### src/rtl/pipe_exe_muldiv_if.sv
// pipe_exe_muldiv_if: operation and result bundle for the EX-stage mul/div unit.
//   master (ID/EX + hazard side): drives estart, eop, ea, eb; observes hi, lo, busy, done
//   slave  (pipe_exe_muldiv)     : consumes the operation; owns hi, lo, busy, done
interface pipe_exe_muldiv_if #(
    parameter int W = 32
);
    logic         estart;
    logic [2:0]   eop;
    logic [W-1:0] ea;
    logic [W-1:0] eb;
    logic [W-1:0] hi;
    logic [W-1:0] lo;
    logic         busy;
    logic         done;

    modport master (output estart, eop, ea, eb, input hi, lo, busy, done);
    modport slave  (input estart, eop, ea, eb, output hi, lo, busy, done);
endinterface

### src/rtl/pipe_exe_muldiv.sv
// pipe_exe_muldiv: iterative radix-2 multiply/divide unit owning the HI/LO registers.
//   clock       rising-edge clock
//   resetn      asynchronous active-low reset
//   bus.estart  qualified operation valid
//   bus.eop     0 NOP, 1 MULT, 2 MULTU, 3 DIV, 4 DIVU, 5 MTHI, 6 MTLO, 7 NOP
//   bus.ea/eb   operands (rs / rt)
//   bus.hi/lo   HI / LO registers
//   bus.busy    high while an operation is in flight
//   bus.done    one-cycle pulse after HI/LO take a mul/div result
// Optional build macro MULDIV_EARLY_OUT_EN: multiplies leave RUN once the
// remaining multiplier bits are all zero (divide timing is unaffected).
//
// state | meaning
// IDLE  | waiting for estart; MTHI/MTLO write here
// RUN   | one shift-add / restoring-subtract step per cycle
// FIX   | sign correction and HI/LO write
module pipe_exe_muldiv #(
    parameter int W     = 32,
    parameter int CNT_W = 6
) (
    input  logic               clock,
    input  logic               resetn,
    pipe_exe_muldiv_if.slave   bus
);
    typedef enum logic [1:0] {IDLE, RUN, FIX} state_t;

    state_t           state;
    logic [CNT_W-1:0] cnt;
    logic             is_div;
    logic             neg_q;
    logic             neg_r;
    logic             div_zero;
    logic [2*W-1:0]   acc;
    logic [2*W-1:0]   mcand;
    logic [W-1:0]     opb;      // multiplier (shifts right) or divisor (static)
    logic [W-1:0]     quo;      // dividend bits shift out, quotient bits shift in
    logic [W-1:0]     rem;

    logic             op_signed;
    logic             op_muldiv;
    logic             a_neg;
    logic             b_neg;
    logic [W-1:0]     a_mag;
    logic [W-1:0]     b_mag;
    logic [W:0]       shifted;
    logic             q_bit;
    logic [W-1:0]     diff;
    logic             last_step;
    logic [2*W-1:0]   prod_fix;
    logic [W-1:0]     q_fix;
    logic [W-1:0]     r_fix;

    always_comb begin
        op_signed = (bus.eop == 3'd1) || (bus.eop == 3'd3);
        op_muldiv = (bus.eop >= 3'd1) && (bus.eop <= 3'd4);
        a_neg     = op_signed && bus.ea[W-1];
        b_neg     = op_signed && bus.eb[W-1];
        a_mag     = a_neg ? -bus.ea : bus.ea;
        b_mag     = b_neg ? -bus.eb : bus.eb;
    end

    // Partial remainder stays below the divisor, so a W-bit difference is exact
    // whenever the trial subtract succeeds.
    always_comb begin
        shifted = {rem, quo[W-1]};
        q_bit   = shifted >= {1'b0, opb};
        diff    = shifted[W-1:0] - opb;
    end

`ifdef MULDIV_EARLY_OUT_EN
    always_comb last_step = (cnt == CNT_W'(W-1)) || (!is_div && (opb[W-1:1] == '0));
`else
    always_comb last_step = (cnt == CNT_W'(W-1));
`endif

    // With a zero divisor every trial succeeds and rem ends up holding the
    // dividend magnitude, so the sign-corrected remainder is exactly ea.
    always_comb begin
        prod_fix = neg_q ? -acc : acc;
        q_fix    = neg_q ? -quo : quo;
        r_fix    = neg_r ? -rem : rem;
    end

    always_ff @(posedge clock or negedge resetn) begin
        if (!resetn) begin
            state    <= IDLE;
            cnt      <= '0;
            is_div   <= 1'b0;
            neg_q    <= 1'b0;
            neg_r    <= 1'b0;
            div_zero <= 1'b0;
            acc      <= '0;
            mcand    <= '0;
            opb      <= '0;
            quo      <= '0;
            rem      <= '0;
            bus.hi   <= '0;
            bus.lo   <= '0;
            bus.busy <= 1'b0;
            bus.done <= 1'b0;
        end else begin
            case (state)
                IDLE: begin
                    bus.done <= 1'b0;
                    if (bus.estart) begin
                        if (bus.eop == 3'd5) begin
                            bus.hi <= bus.ea;
                        end else if (bus.eop == 3'd6) begin
                            bus.lo <= bus.ea;
                        end else if (op_muldiv) begin
                            is_div   <= bus.eop >= 3'd3;
                            neg_q    <= a_neg ^ b_neg;
                            neg_r    <= a_neg;
                            div_zero <= bus.eb == '0;
                            acc      <= '0;
                            mcand    <= {{W{1'b0}}, a_mag};
                            opb      <= b_mag;
                            quo      <= a_mag;
                            rem      <= '0;
                            cnt      <= '0;
                            bus.busy <= 1'b1;
                            state    <= RUN;
                        end
                    end
                end
                RUN: begin
                    cnt <= cnt + 1'b1;
                    if (is_div) begin
                        rem <= q_bit ? diff : shifted[W-1:0];
                        quo <= {quo[W-2:0], q_bit};
                    end else begin
                        if (opb[0]) begin
                            acc <= acc + mcand;
                        end
                        mcand <= mcand << 1;
                        opb   <= opb >> 1;
                    end
                    if (last_step) begin
                        state <= FIX;
                    end
                end
                FIX: begin
                    if (is_div) begin
                        bus.lo <= div_zero ? '1 : q_fix;
                        bus.hi <= r_fix;
                    end else begin
                        {bus.hi, bus.lo} <= prod_fix;
                    end
                    bus.busy <= 1'b0;
                    bus.done <= 1'b1;
                    state    <= IDLE;
                end
                default: begin
                    state <= IDLE;
                end
            endcase
        end
    end
endmodule

### src/flat_wrapper.sv
// flat-port wrapper written by rule: the top's interface ports become plain ports
module pipe_exe_muldiv_flat 
#(
    parameter int W     = 32,
    parameter int CNT_W = 6
)
  (clock, resetn, bus_estart, bus_eop, bus_ea, bus_eb, bus_hi, bus_lo, bus_busy, bus_done);
  pipe_exe_muldiv_if #(.W(W)) bus_i ();
  input  logic clock;
  input  logic resetn;
  input wire logic [$bits(bus_i.estart)-1:0] bus_estart;
  input wire logic [$bits(bus_i.eop)-1:0] bus_eop;
  input wire logic [$bits(bus_i.ea)-1:0] bus_ea;
  input wire logic [$bits(bus_i.eb)-1:0] bus_eb;
  output wire logic [$bits(bus_i.hi)-1:0] bus_hi;
  output wire logic [$bits(bus_i.lo)-1:0] bus_lo;
  output wire logic [$bits(bus_i.busy)-1:0] bus_busy;
  output wire logic [$bits(bus_i.done)-1:0] bus_done;
  assign bus_i.estart = bus_estart;
  assign bus_i.eop = bus_eop;
  assign bus_i.ea = bus_ea;
  assign bus_i.eb = bus_eb;
  assign bus_hi = bus_i.hi;
  assign bus_lo = bus_i.lo;
  assign bus_busy = bus_i.busy;
  assign bus_done = bus_i.done;
  pipe_exe_muldiv #(.W(W), .CNT_W(CNT_W)) u_core (.clock(clock), .resetn(resetn), .bus(bus_i));
endmodule
### config.mk
export PLATFORM = asap7
export DESIGN_NAME = pipe_exe_muldiv_flat
export DESIGN_NICKNAME = d
export VERILOG_FILES = /design/src/rtl/pipe_exe_muldiv_if.sv /design/src/rtl/pipe_exe_muldiv.sv /design/src/flat_wrapper.sv
export SDC_FILE = /design/constraint.sdc
export NUM_CORES = 1
export LEC_CHECK = 0
export BUFFER_PORTS_ARGS = -buffer_cell BUFx2_ASAP7_75t_R
export CORE_MARGIN = 1
export CORE_UTILIZATION = 63
export CORNER = TC
export DETAILED_ROUTE_END_ITERATION = 16
export PLACE_DENSITY = 0.87
export SLEW_MARGIN = 40
export SYNTH_ARGS = -nofsm -noshare
export SYNTH_HDL_FRONTEND = slang
export SYNTH_SLANG_ARGS = --single-unit
### constraint.sdc
# times in ps, capacitances in fF
create_clock -name clock -period 780 [get_ports clock]
set_clock_uncertainty 15 [all_clocks]
set_input_delay 234 -clock clock [delete_from_list [all_inputs] [get_ports clock]]
set_output_delay 234 -clock clock [all_outputs]
set_load 2 [all_outputs]
==> impl_results.md, run 1 <==
- Crit Path Class: input pin to flip-flop
- Leak: 346 nW
- Fmax: 1690 MHz
- Post-CTS Setup Repair Bufs: 0
- Adder-Cell Fraction of Synth Area: around 1.7%
- Reg2Reg Setup Slack: 225 ps
- Maxcap violations: 0
- XOR/XNOR Fraction of Synth Area: roughly an eighth
- Routed vias: 35,271
- Worst-path fanout max: 7
- Chip width: ~28 um
- Peak supply drop: 0.00581 V
- CP max stage delay: 72 ps
- Largest net degree at the start of global routing: 107
- Final std cells w/o fill: 3,824
- Sequential Area: 114 sq um
- Final setup vio count: 0
- Hold WC Path Type: flip-flop to flip-flop
- Final Max Slew Viols: 0
- Largest family of logic cells by synthesized area: compound AO/OA/AOI/OAI gates
- Setup crit end kind: flip-flop
- Grt total ovfl: 0
- Most frequent cells in the layout: AO21x1 (363), DFFASRHQNx1 (302), TIEHIx1 (302), XNOR2x2 (232), INVx1 (223)
- Multi-input gate area: roughly 290 sq um
- Drt via density: 9.22
- Mapped Area: between 400 and 500 sq um
- Yosys top cell area share: around a quarter
- Initial Util: 63.9%
- I/O Buffers: roughly 140
- H-tree depth: 1
- # DRC: 0
- Crit path DAT: 666 ps
- Chip Height: 28.2 um
- Flops & latches, synth: 302
- Synth area leaders: DFFASRHQNx1 (26%), XNOR2x2 (8.6%), AO21x1 (7.3%)
- R2R depth: 9
- Post-Syn Instances: 3,353
- Drt wl/cell: 3.08 um
- DRT iter0 DRCs: 1,302
- Antenna viol nets, final: 0
- Final TNS setup: 0 ps
- Clock period minus final worst setup slack: roughly 590 ps
- Hold Path Sink: u_core.bus.lo[20]
- Placed Cells: around 3,800
- N_diodes: 0
- Sequential share of the synthesized area: 26.4%
- Worst Tran Pin Value: 179 ps
- Reg-to-reg endpoint: u_core.rem[24]
- CTS Buf Count: 20
- Clk pin slew, worst setup/hold paths: roughly 18 ps
- Compound-Gate Fraction of Synth Area: 32.3%
- Clk sinks: roughly 300
- Count of different cell masters after synthesis: 40
- Total wire length: roughly 12,000 um
- Area of the die: 798 sq um
- Pre-CTS setup slack: 94.2 ps
- Crit path required time: 853 ps
- Total track usage: between 10% and 20%
- Synth area leader: DFFASRHQNx1
- Ys flop type: DFFASRHQNx1
- Worst Setup Start Kind: input pin
- PD cells: 10,500 mW/mm^2
- Reg2reg start: u_core.rem[28]
- Hold-fix buffer count after cts: 0
- Clk Tree Root Cell: BUFx8
- Total iterations of the first detailed-routing run: 5
- Hold Vio Cnt, Final: 0
- Commonest non-fill, non-tap cell in the layout: AO21x1
- Routability cong.: 0.664
- Clock latency on the worst-skew pair: 102 ps
- Area grow syn2layout: 6.28%
- Post-DP HPWL: a little under 9000 um
- CTS max path bufs: 3
- Cell breakdown of the critical path: BUFx2 > OR5x1 > OR5x1 > OR5x1 > OR4x1 > OR4x1 > NAND2x1 > XNOR2x2 > OA211x2 > AO21x1
- CP max-delay cell: OR5x1
- Post-CTS sizing: 0
- Worst hold stages: 1
- Slew margin rel.: 44.0%
- CP dominant cell by count: OR5x1
- Status: complete, no violations
- Final worst slack: 187 ps
- Final Cell Area: 461 sq um
- Nets@finish: 3,641
- CTS tree: built
- Number of global-route vias before repair: roughly 30,000
- DP Area: 447 sq um
- Yosys warning count: 1
- Fillers: 3,447
- Final cycle utilization of the critical path: 76.0%
- Simple-gate share of the synthesized area: roughly 20%
- IO Pins: 136
- Cell Rows: 96
- Hold Startpoint: u_core.bus.lo[20]
- Share of cells above drive strength 1: approximately a third
- First-pass GRT wire length: 17,200 um
- Avg Inst Size Synth: roughly 0.13 sq um
- RSZ-0062 raised after global routing: no
- CORE AREA: 679 sq um
- Ys async rst share: between 90% and 100%
==> worst max-delay path: cells and delay by family <==
kind                   cells  cell delay, ps
XOR/XNOR                   1              36
buffers and inverters      1              20
AND/OR/NAND/NOR            6             319
AO/OA/AOI/OAI              2              53
==> per-stage QoR <==
stage | utilization [%] | power, mW | hold slack [ps]
floorplan | - | 3.99 | 40.1
global placement | 65.7 | 4.32 | 42.0
detailed placement | 65.9 | 4.36 | 41.9
CTS | 67.4 | 4.75 | 41.9
global route | 67.9 | 4.96 | 43.7
finish | 67.9 | 4.84 | 42.2
==> routing by layer <==
layer | global-route usage [%] | wire length, um | up-vias
M7 | 0.105 | 8 | -
M6 | 0 | 9 | 2
M5 | 2.73 | 310 | 10
M4 | 8.35 | 2530 | 274
M3 | 32.9 | 5480 | 3792
M2 | 39.5 | 3430 | 18983
M1 | - | - | 12210
==> state kept, by name (all words and copies together), names as in the netlist <==
signal and count:
u_core.acc 64, u_core.bus.busy 1, u_core.bus.done 1, u_core.bus.hi 32
u_core.bus.lo 32, u_core.cnt 6, u_core.div_zero 1, u_core.is_div 1
u_core.mcand 64, u_core.neg_q 1, u_core.neg_r 1, u_core.opb 32
u_core.quo 32, u_core.rem 32, u_core.state 2
==> power by group <==
group          total, mW  internal [mW]  leakage [nW]  switching, mW
sequential          1.21          0.759          52.4          0.449
clock              0.389          0.188          12.3          0.200
combinational       3.25           1.66           281           1.59
total               4.84           2.61           346           2.24
==> cells in the mapped netlist, drive strengths merged, types with 51 or more instances <==
master,count
AO21,363
DFFASRHQN,302
BUF,297
XNOR2,234
INV,224
AND2,193
AND3,170
OA21,149
NAND2,134
OR3,119
AND4,115
AOI21,115
OA211,114
OAI21,113
XOR2,102
OR2,82
AO221,75
MAJ,53
AOI211,51
OAI22,51
==> how the worst max path moves through the flow <==
stage               slack, ps  cells past startpoint             end  startpoint
finish                    187                     10  u_core.opb[27]   bus_eb[3]
global route              189                     10  u_core.opb[28]   bus_eb[3]
CTS                       197                     10  u_core.opb[27]   bus_eb[3]
global placement           98                     10  u_core.opb[28]   bus_eb[3]
detailed placement         94                     10  u_core.opb[28]   bus_eb[3]
floorplan                 136                     11  u_core.quo[17]   bus_ea[1]
==> area by class of cell <==
class	instances	area share, %
multi-input combinational	2529	62.4
tie	302	2.87
clock inverter	13	0.715
sequential	302	24.8
timing repair buffer	190	4.11
inverter	224	2.13
tap	241	1.52
clock buffer	23	1.40
==> kinds of logic after synthesis <==
family | Yosys count
XOR/XNOR | 336
other | 1
adder cells (fa/ha/maj) | 55
buffers and inverters | 521
AO/OA/AOI/OAI | 1200
AND/OR/NAND/NOR | 938
flip-flops | 302
(Power assumes the default switching activity.)
==> run 2, diff against run 1 <==
Settings changed: ABC_AREA set to 1, CORE_UTILIZATION 63 to 57, PLACE_DENSITY 0.87 to 0.83.
Clock period 780 ps to 484 ps, I/O delays scaled along.
==> run 2 against run 1 <==
Compared with the run above:
- combinational power rose by 84%
- die area rose by 14%
- power rose by 70%
- critical path depth rose by 3
- setup slack got worse by 160 ps
- first-iteration DRC count fell by 33%
- global-route usage fell by 1.1 points
- non-clock buffer count rose by 57
- critical path type is now flip-flop to flip-flop
- largest cell class unchanged
==> impl_results.md, run 2 <==
- Crit Path Class: flip-flop to flip-flop (was input pin to flip-flop)
- Yosys warning count: 1 (unchanged)
- PD cells: 16,900 mW/mm^2 (was 10,500 mW/mm^2)
- M4 WL: 2020 um (was 2530 um)
- Cell Rows: 103 (was 96)
- Simple-gate share of the synthesized area: 27.6% (was 19.9%)
- Final Max Slew Viols: 0 (unchanged)
- Ys async rst share: 100% (unchanged)
- M3 WL: 6070 um (was 5480 um)
- First-pass GRT wire length: 18,000 um (was 17,200 um)
- Clk Tree Root Cell: BUFx8 (unchanged)
- Post-CTS Setup Repair Bufs: 0 (unchanged)
- Total track usage: 15.9% (was 17.0%)
- H-tree depth: 1 (unchanged)
- Drt via density: 8.10 (was 9.22)
- Multi-input gate area: 300 sq um (was 288 sq um)
- Hold Startpoint: u_core.bus.lo[6] (was u_core.bus.lo[20])
- Number of global-route vias before repair: 31,745 (was 29,750)
- DRT iter0 DRCs: 866 (was 1,302)
- Total wire length: 12,200 um (was 11,800 um)
- Nets@finish: 4,303 (was 3,641)
- Cell breakdown of the critical path: INVx1 > NAND2x1 > INVx1 > FAx1 > INVx1 > AO21x1 > AOI21x1 > NOR2x1 > OAI21x1 > NAND2x1 > AOI21x1 > OAI21x1 > OAI21x1 (was BUFx2 > OR5x1 > OR5x1 > OR5x1 > OR4x1 > OR4x1 > NAND2x1 > XNOR2x2 > OA211x2 > AO21x1)
- Worst Setup Start Kind: flip-flop (was input pin)
- IO Pins: 136 (unchanged)
- Worst-path fanout max: 5 (was 7)
- Adder-Cell Fraction of Synth Area: 0.207% (was 1.70%)
- Hold WC Path Type: flip-flop to flip-flop (unchanged)
- Initial Util: 57.7% (was 63.9%)
- Leak: 366 nW (was 346 nW)
- Chip width: 30.1 um (was 28.2 um)
- Routability cong.: 0.655 (was 0.664)
- Most frequent cells in the layout: INVx1 (476), AO21x1 (398), AND2x2 (376), NOR2x1 (361), NAND2x1 (315) (was AO21x1 (363), DFFASRHQNx1 (302), TIEHIx1 (302), XNOR2x2 (232), INVx1 (223))
- Synth area leaders: DFFASRHQNx1 (25%), AO21x1 (7.7%), OAI21x1 (7.5%) (was DFFASRHQNx1 (26%), XNOR2x2 (8.6%), AO21x1 (7.3%))
- Largest registers: u_core.acc x64, u_core.mcand x64 (unchanged)
- CTS tree: built (unchanged)
- Fillers: 4,233 (was 3,447)
- Largest family of logic cells by synthesized area: compound AO/OA/AOI/OAI gates (unchanged)
- Final cycle utilization of the critical path: a little over nine tenths
- Yosys top cell area share: 25.4% (was 26.4%)
- M2 wire length: 3760 um (was 3430 um)
- Total iterations of the first detailed-routing run: 6 (was 5)
- Sequential share of the synthesized area: 25.4% (was 26.4%)
- Peak supply drop: 0.00768 V (was 0.00581 V)
- Drt wl/cell: 2.71 um (was 3.08 um)
- Setup crit end kind: flip-flop (unchanged)
- Sequential Area: 114 sq um (unchanged)
- CORE AREA: 781 sq um (was 679 sq um)
- CTS max path bufs: 3 (unchanged)
- Area of the die: 907 sq um (was 798 sq um)
- Clock period minus final worst setup slack: 459 ps
- Post-Syn Instances: 3,855 (was 3,353)
- Share of cells above drive strength 1: 26.0% (was 33.9%)
- Clk pin slew, worst setup/hold paths: 18 ps (about the same)
- R2R depth: 13 (was 9)
- Slew margin rel.: 29.0% (was 44.0%)
- DP Area: 478 sq um (was 447 sq um)
- Status: complete, no violations (unchanged)
- Final TNS setup: 0 ps (unchanged)
- Crit path DAT: 512 ps (was 666 ps)
- Worst hold stages: 1 (unchanged)
- Ys flop type: DFFASRHQNx1 (unchanged)
- Synth area leader: DFFASRHQNx1 (unchanged)
- I/O Buffers: 135 (unchanged)
- Antenna viol nets, final: 0 (unchanged)
- Final setup vio count: 0 (unchanged)
- CTS Buf Count: 19 (was 20)
- Mapped Area: 451 sq um (was 434 sq um)
- Routed vias: 36,451 (was 35,271)
- Chip Height: 30.1 um (was 28.2 um)
- Grt total ovfl: 0 (unchanged)
- Clock latency on the worst-skew pair: 96 ps (was 102 ps)
- RSZ-0062 raised after global routing: no (unchanged)
- Area grow syn2layout: 8.19% (was 6.28%)
- Commonest cells in the netlist: INVx1 (480), AO21x1 (398), AND2x2 (376) (was AO21x1 (363), DFFASRHQNx1 (302), BUFx2 (295))
- # DRC: 0 (unchanged)
- Hold-fix buffer count after cts: 0 (unchanged)
- Worst Tran Pin Value: 227 ps (was 179 ps)
- Hold Vio Cnt, Final: 0 (unchanged)
- Reg-to-reg endpoint: u_core.acc[42] (was u_core.rem[24])
- Post-DP HPWL: 9900 um (was 8930 um)
- Avg Inst Size Synth: 0.117 sq um (was 0.129 sq um)
- Clk sinks: 302 (unchanged)
- Fmax: 2180 MHz
- Count of different cell masters after synthesis: 43 (was 40)
- Post-CTS sizing: 0 (unchanged)
- Most common cell in the netlist: INVx1 (was AO21x1)
- Final Cell Area: 487 sq um (was 461 sq um)
- Compound-Gate Fraction of Synth Area: 32.2% (was 32.3%)
- Maxcap violations: 0 (unchanged)
- CP max-delay cell: DFFASRHQNx1 (was OR5x1)
- Reg2Reg Setup Slack: 25 ps (was 225 ps)
- Flops & latches, synth: 302 (unchanged)
- Total power: 8.25 mW (was 4.84 mW)
- Core Util, Final: 62.4% (was 67.9%)
- Largest net degree at the start of global routing: 106 (was 107)
- Commonest non-fill, non-tap cell in the layout: INVx1 (was AO21x1)
- Reg2reg start: u_core.acc[0] (was u_core.rem[28])
- XOR/XNOR Fraction of Synth Area: 6.59% (was 12.4%)
- CP max stage delay: 69 ps (was 72 ps)
- Crit path required time: 537 ps (was 853 ps)
- Hold Path Sink: u_core.bus.lo[6] (was u_core.bus.lo[20])
- N_diodes: 0 (unchanged)
[run 2: changes by cell type after synthesis, moves of 72 or more]
cell	delta
AOI21x1	+152
AND4x1	-80
NOR2x1	+315
INVx1	+256
OAI21x1	+177
OA211x2	-107
XNOR2x2	-176
AND2x2	+183
BUFx2	-122
OR3x1	-72
NAND2x1	+181
[run 2: layout make-up]
class	instances	area share, %
multi-input combinational	2873	61.5
inverter	486	4.40
sequential	302	23.5
clock inverter	8	0.308
timing repair buffer	247	4.66
clock buffer	26	1.36
tap	258	1.54
tie	302	2.71
[run 2: metrics by stage]
step | cells | hold slack [ps] | worst slack [ps]
floorplan | 4156 | 41.3 | 33.2
detailed placement | 4463 | 43.2 | 4.03
CTS | 4497 | 43.0 | 35.6
global route | 4502 | 44.4 | 18.7
finish | 4502 | 43.0 | 25.4
global placement | 4463 | 43.6 | 7.22
[run 2: logic make-up after synthesis]
kind of cell	Yosys count
AOI/OAI and AO/OA	1334
xor gates and xnor gates	185
adders and majority gates	6
other	1
buffers and inverters	679
DFF	302
and+or+nand+nor	1348
[run 2: how the worst max path moves through the flow]
stage                        from                to  slack, ps
floorplan               bus_ea[1]  u_core.mcand[23]         33
global placement       bus_eop[0]    u_core.acc[49]          7
detailed placement      bus_ea[7]  u_core.mcand[23]          4
CTS                 u_core.acc[0]    u_core.acc[42]         36
global route        u_core.acc[0]    u_core.acc[42]         19
finish              u_core.acc[0]    u_core.acc[42]         25
[run 2: power breakdown]
part | leakage (nW) | internal (mW) | total [mW] | switching (mW)
Sequential | 51.7 | 1.19 | 1.68 | 0.485
Combinational | 304 | 2.57 | 5.99 | 3.42
Clock | 11.3 | 0.296 | 0.586 | 0.290
[run 2: worst max-delay path: cells and delay by family, from the launching register on]
kind	cells	cell delay, ps
buf+inv	3	67
compound gates	6	162
fa+ha+maj	1	36
simple gates	3	79
flops	1	69
[run 2: per-layer routing]
metal	global-route usage [%]	share of wire [%]
M4	5.04	17
M7	0.179	0.13
M6	0.0755	0.066
M2	36.3	31
M5	2.81	2.7
M3	33.2	50
==> run 3, diff against run 2 <==
Clock period 484 ps to 390 ps, I/O delays scaled along.
==> run 3 against run 2 <==
Compared with the run above:
- the run now ends with negative setup slack unresolved
- critical path type unchanged
- fmax increased by 13%
- sequential cell count stayed put
- sequential share of layout area down 1.8 points
- die area unchanged
- largest power group unchanged
- via count rose by 6.2%
- final area rose by 8.2%
- cell count rose by 8.6%
- global-route usage rose by 0.82 points
- largest cell class unchanged
- combinational power grew 45%
- setup slack worse by 41 ps
- first-iteration DRC count up 7.5%
==> impl_results.md, run 3 (same netlist as run 2, synthesis figures left out) <==
- I/O Buffers: 135 (unchanged)
- Hold Vio Cnt, Final: 0 (unchanged)
- Routed vias: 38,695 (was 36,451)
- Core Util, Final: 67.5% (was 62.4%)
- Busiest grt layer: M2 (unchanged)
- N_diodes: 0 (unchanged)
- Chip width: 30.1 um (unchanged)
- Crit path buffers/inverters: 3 (unchanged)
- CTS Buf Count: 19 (unchanged)
- Area of the die: 907 sq um (unchanged)
- CTS max path bufs: 3 (unchanged)
- Worst Tran Pin Value: 164 ps (was 227 ps)
- Commonest non-fill, non-tap cell in the layout: INVx1 (unchanged)
- Total power: 11.3 mW (was 8.25 mW)
- Crit path required time: 449 ps (was 537 ps)
- Crit path DAT: 464 ps (was 512 ps)
- Fillers: 3,822 (was 4,233)
- Setup crit end kind: flip-flop (unchanged)
- Drt wl/cell: 2.67 um (was 2.71 um)
- Final setup vio count: 46 (was 0)
- Initial Util: 57.7% (unchanged)
- Hold-fix buffer count after cts: 0 (unchanged)
- Final cycle utilization of the critical path: 104% (was 94.8%)
- Peak supply drop: 0.0108 V (was 0.00768 V)
- Failing checks: negative setup slack
- Routability cong.: 0.678 (was 0.655)
- Clk pin slew, worst setup/hold paths: 18 ps (about the same)
- Area grow syn2layout: 17.0% (was 8.19%)
- Clock latency on the worst-skew pair: 95 ps (was 96 ps)
- Final worst slack: -15.3 ps (was 25.4 ps)
- GRT M4 Usage: 5.63% (was 5.04%)
- Critical path's top delay family: flip-flops (was compound AO/OA/AOI/OAI gates)
- M3 Use GR: 34.9% (was 33.2%)
- Nets@finish: 4,691 (was 4,303)
- DRT iter0 DRCs: 931 (was 866)
- Total iterations of the first detailed-routing run: 4 (was 6)
- Sequential Area: 114 sq um (unchanged)
- Number of global-route vias before repair: 33,525 (was 31,745)
- CORE AREA: 781 sq um (unchanged)
- Hold WC Path Type: input pin to async pin (was flip-flop to flip-flop)
- # DRC: 0 (unchanged)
- Clk Tree Root Cell: BUFx8 (unchanged)
- CP max stage delay: 82 ps (was 69 ps)
- Leak: 428 nW (was 366 nW)
- Total wire length: 13,000 um (was 12,200 um)
- Antenna viol nets, final: 0 (unchanged)
- Most frequent cells in the layout: INVx1 (468), BUFx3 (439), AO21x1 (394), AND2x2 (373), NOR2x1 (346) (was INVx1 (476), AO21x1 (398), AND2x2 (376), NOR2x1 (361), NAND2x1 (315))
- Cell Rows: 103 (unchanged)
- Largest net degree at the start of global routing: 106 (unchanged)
- Total track usage: 16.7% (was 15.9%)
- Chip Height: 30.1 um (unchanged)
- Largest registers: u_core.acc x64, u_core.mcand x64 (unchanged)
- CTS tree: built (unchanged)
- Grt total ovfl: 0 (unchanged)
- Post-DP HPWL: 10,500 um (was 9900 um)
- H-tree depth: 1 (unchanged)
- First-pass GRT wire length: 18,900 um (was 18,000 um)
- Multi-input gate area: 303 sq um (was 300 sq um)
- Final Max Slew Viols: 0 (unchanged)
- Worst Setup Start Kind: flip-flop (unchanged)
- Drt via density: 7.91 (was 8.10)
- Final Cell Area: 527 sq um (was 487 sq um)
- Crit Path Class: flip-flop to flip-flop (unchanged)
- IO Pins: 136 (unchanged)
- Clock period minus final worst setup slack: 405 ps (was 459 ps)
- Cell breakdown of the critical path: XNOR2x1 > BUFx3 > AND2x2 > AND2x4 > AND2x2 > NAND2x1 > OAI21x1 > AOI21x1 > BUFx6f > BUFx12f > AO21x1 > OAI21x1 (was INVx1 > NAND2x1 > INVx1 > FAx1 > INVx1 > AO21x1 > AOI21x1 > NOR2x1 > OAI21x1 > NAND2x1 > AOI21x1 > OAI21x1 > OAI21x1)
- RSZ-0062 raised after global routing: yes (was no)
- Fmax: 2470 MHz (was 2180 MHz)
- Clk sinks: 302 (unchanged)
- Slew margin rel.: 48.7% (was 29.0%)
- Maxcap violations: 0 (unchanged)
- CP max-delay cell: DFFASRHQNx1 (unchanged)
- Status: finished with violations (was complete, no violations)
- M2 usage: 37.9% (was 36.3%)
- DP Area: 509 sq um (was 478 sq um)
- PD cells: 21,500 mW/mm^2 (was 16,900 mW/mm^2)
- Share of cells above drive strength 1: 33.3% (was 26.0%)
- Worst-path fanout max: 15 (was 5)
-- run 3: cell count changes in the layout (fill, tap and decap cells not counted), moves of 7 or more --
cell     before  now
AND3x1      111  104
NAND2x1     315  303
BUFx3        77  439
NAND2x2       2   14
BUFx6f       26   46
NOR2x2        3   18
INVx1       476  468
INVx2         8   15
NOR2x1      361  346
-- run 3: cell type report --
type	count	share of cell area, %
Clock buffer	25	1.27
Sequential cell	302	21.7
Tap cell	258	1.43
Tie cell	302	2.51
Timing Repair Buffer	635	11.3
Clock inverter	8	0.141
Multi-Input combinational cell	2873	57.6
Inverter	486	4.10
-- run 3: power by group --
part           total (mW)  switching [mW]  internal (mW)
Combinational        8.67            4.71           3.95
Clock               0.733           0.363          0.370
Sequential           1.93           0.451           1.48
-- run 3: routing by layer --
| layer | part of all wire (%) | vias up | wire length (um) |
|---|---|---|---|
| M6 | 0.12 | 0 | 16 |
| M4 | 18 | 307 | 2350 |
| M1 | - | 13940 | - |
| M2 | 29 | 20754 | 3840 |
| M7 | 0 | - | 0 |
| M3 | 49 | 3682 | 6440 |
| M5 | 3.0 | 12 | 386 |
-- run 3: final timing paths --
kind	startpoint	end	slack [ps]	depth (start not counted)
min in group clock	bus_eb[31]	u_core.opb[31]	39	3
setup / recovery	u_core.opb[17]	u_core.rem[4]	-15	12
max in group asynchronous	resetn	u_core.acc[46]	230	2
hold reg to reg	u_core.bus.lo[5]	u_core.bus.lo[5]	44	1
hold / removal	resetn	u_core.bus.done	15	1
setup reg to reg	u_core.opb[17]	u_core.rem[4]	-15	12
-- run 3: per-stage QoR --
| step | std cells | setup TNS, ps | worst slack, ps | hold WS [ps] |
|---|---|---|---|---|
| after CTS | 4839 | -2.00 | -0.962 | 9.23 |
| after global routing | 4889 | -465 | -17.4 | 12.4 |
| after detailed placement | 4787 | -1357 | -21.8 | 43.1 |
| final | 4889 | -317 | -15.3 | 15.1 |
| after global placement | 4787 | -703 | -17.6 | 43.6 |
| after floorplan | 4156 | 0 | 0.907 | 41.3 |
-- run 3: what timing repair did --
action	in CTS	in global routing
gates resized for setup	10	63
pin swaps	15	78
setup buffers	18	46
setup endpoints to repair	40	78
gates cloned	1	3
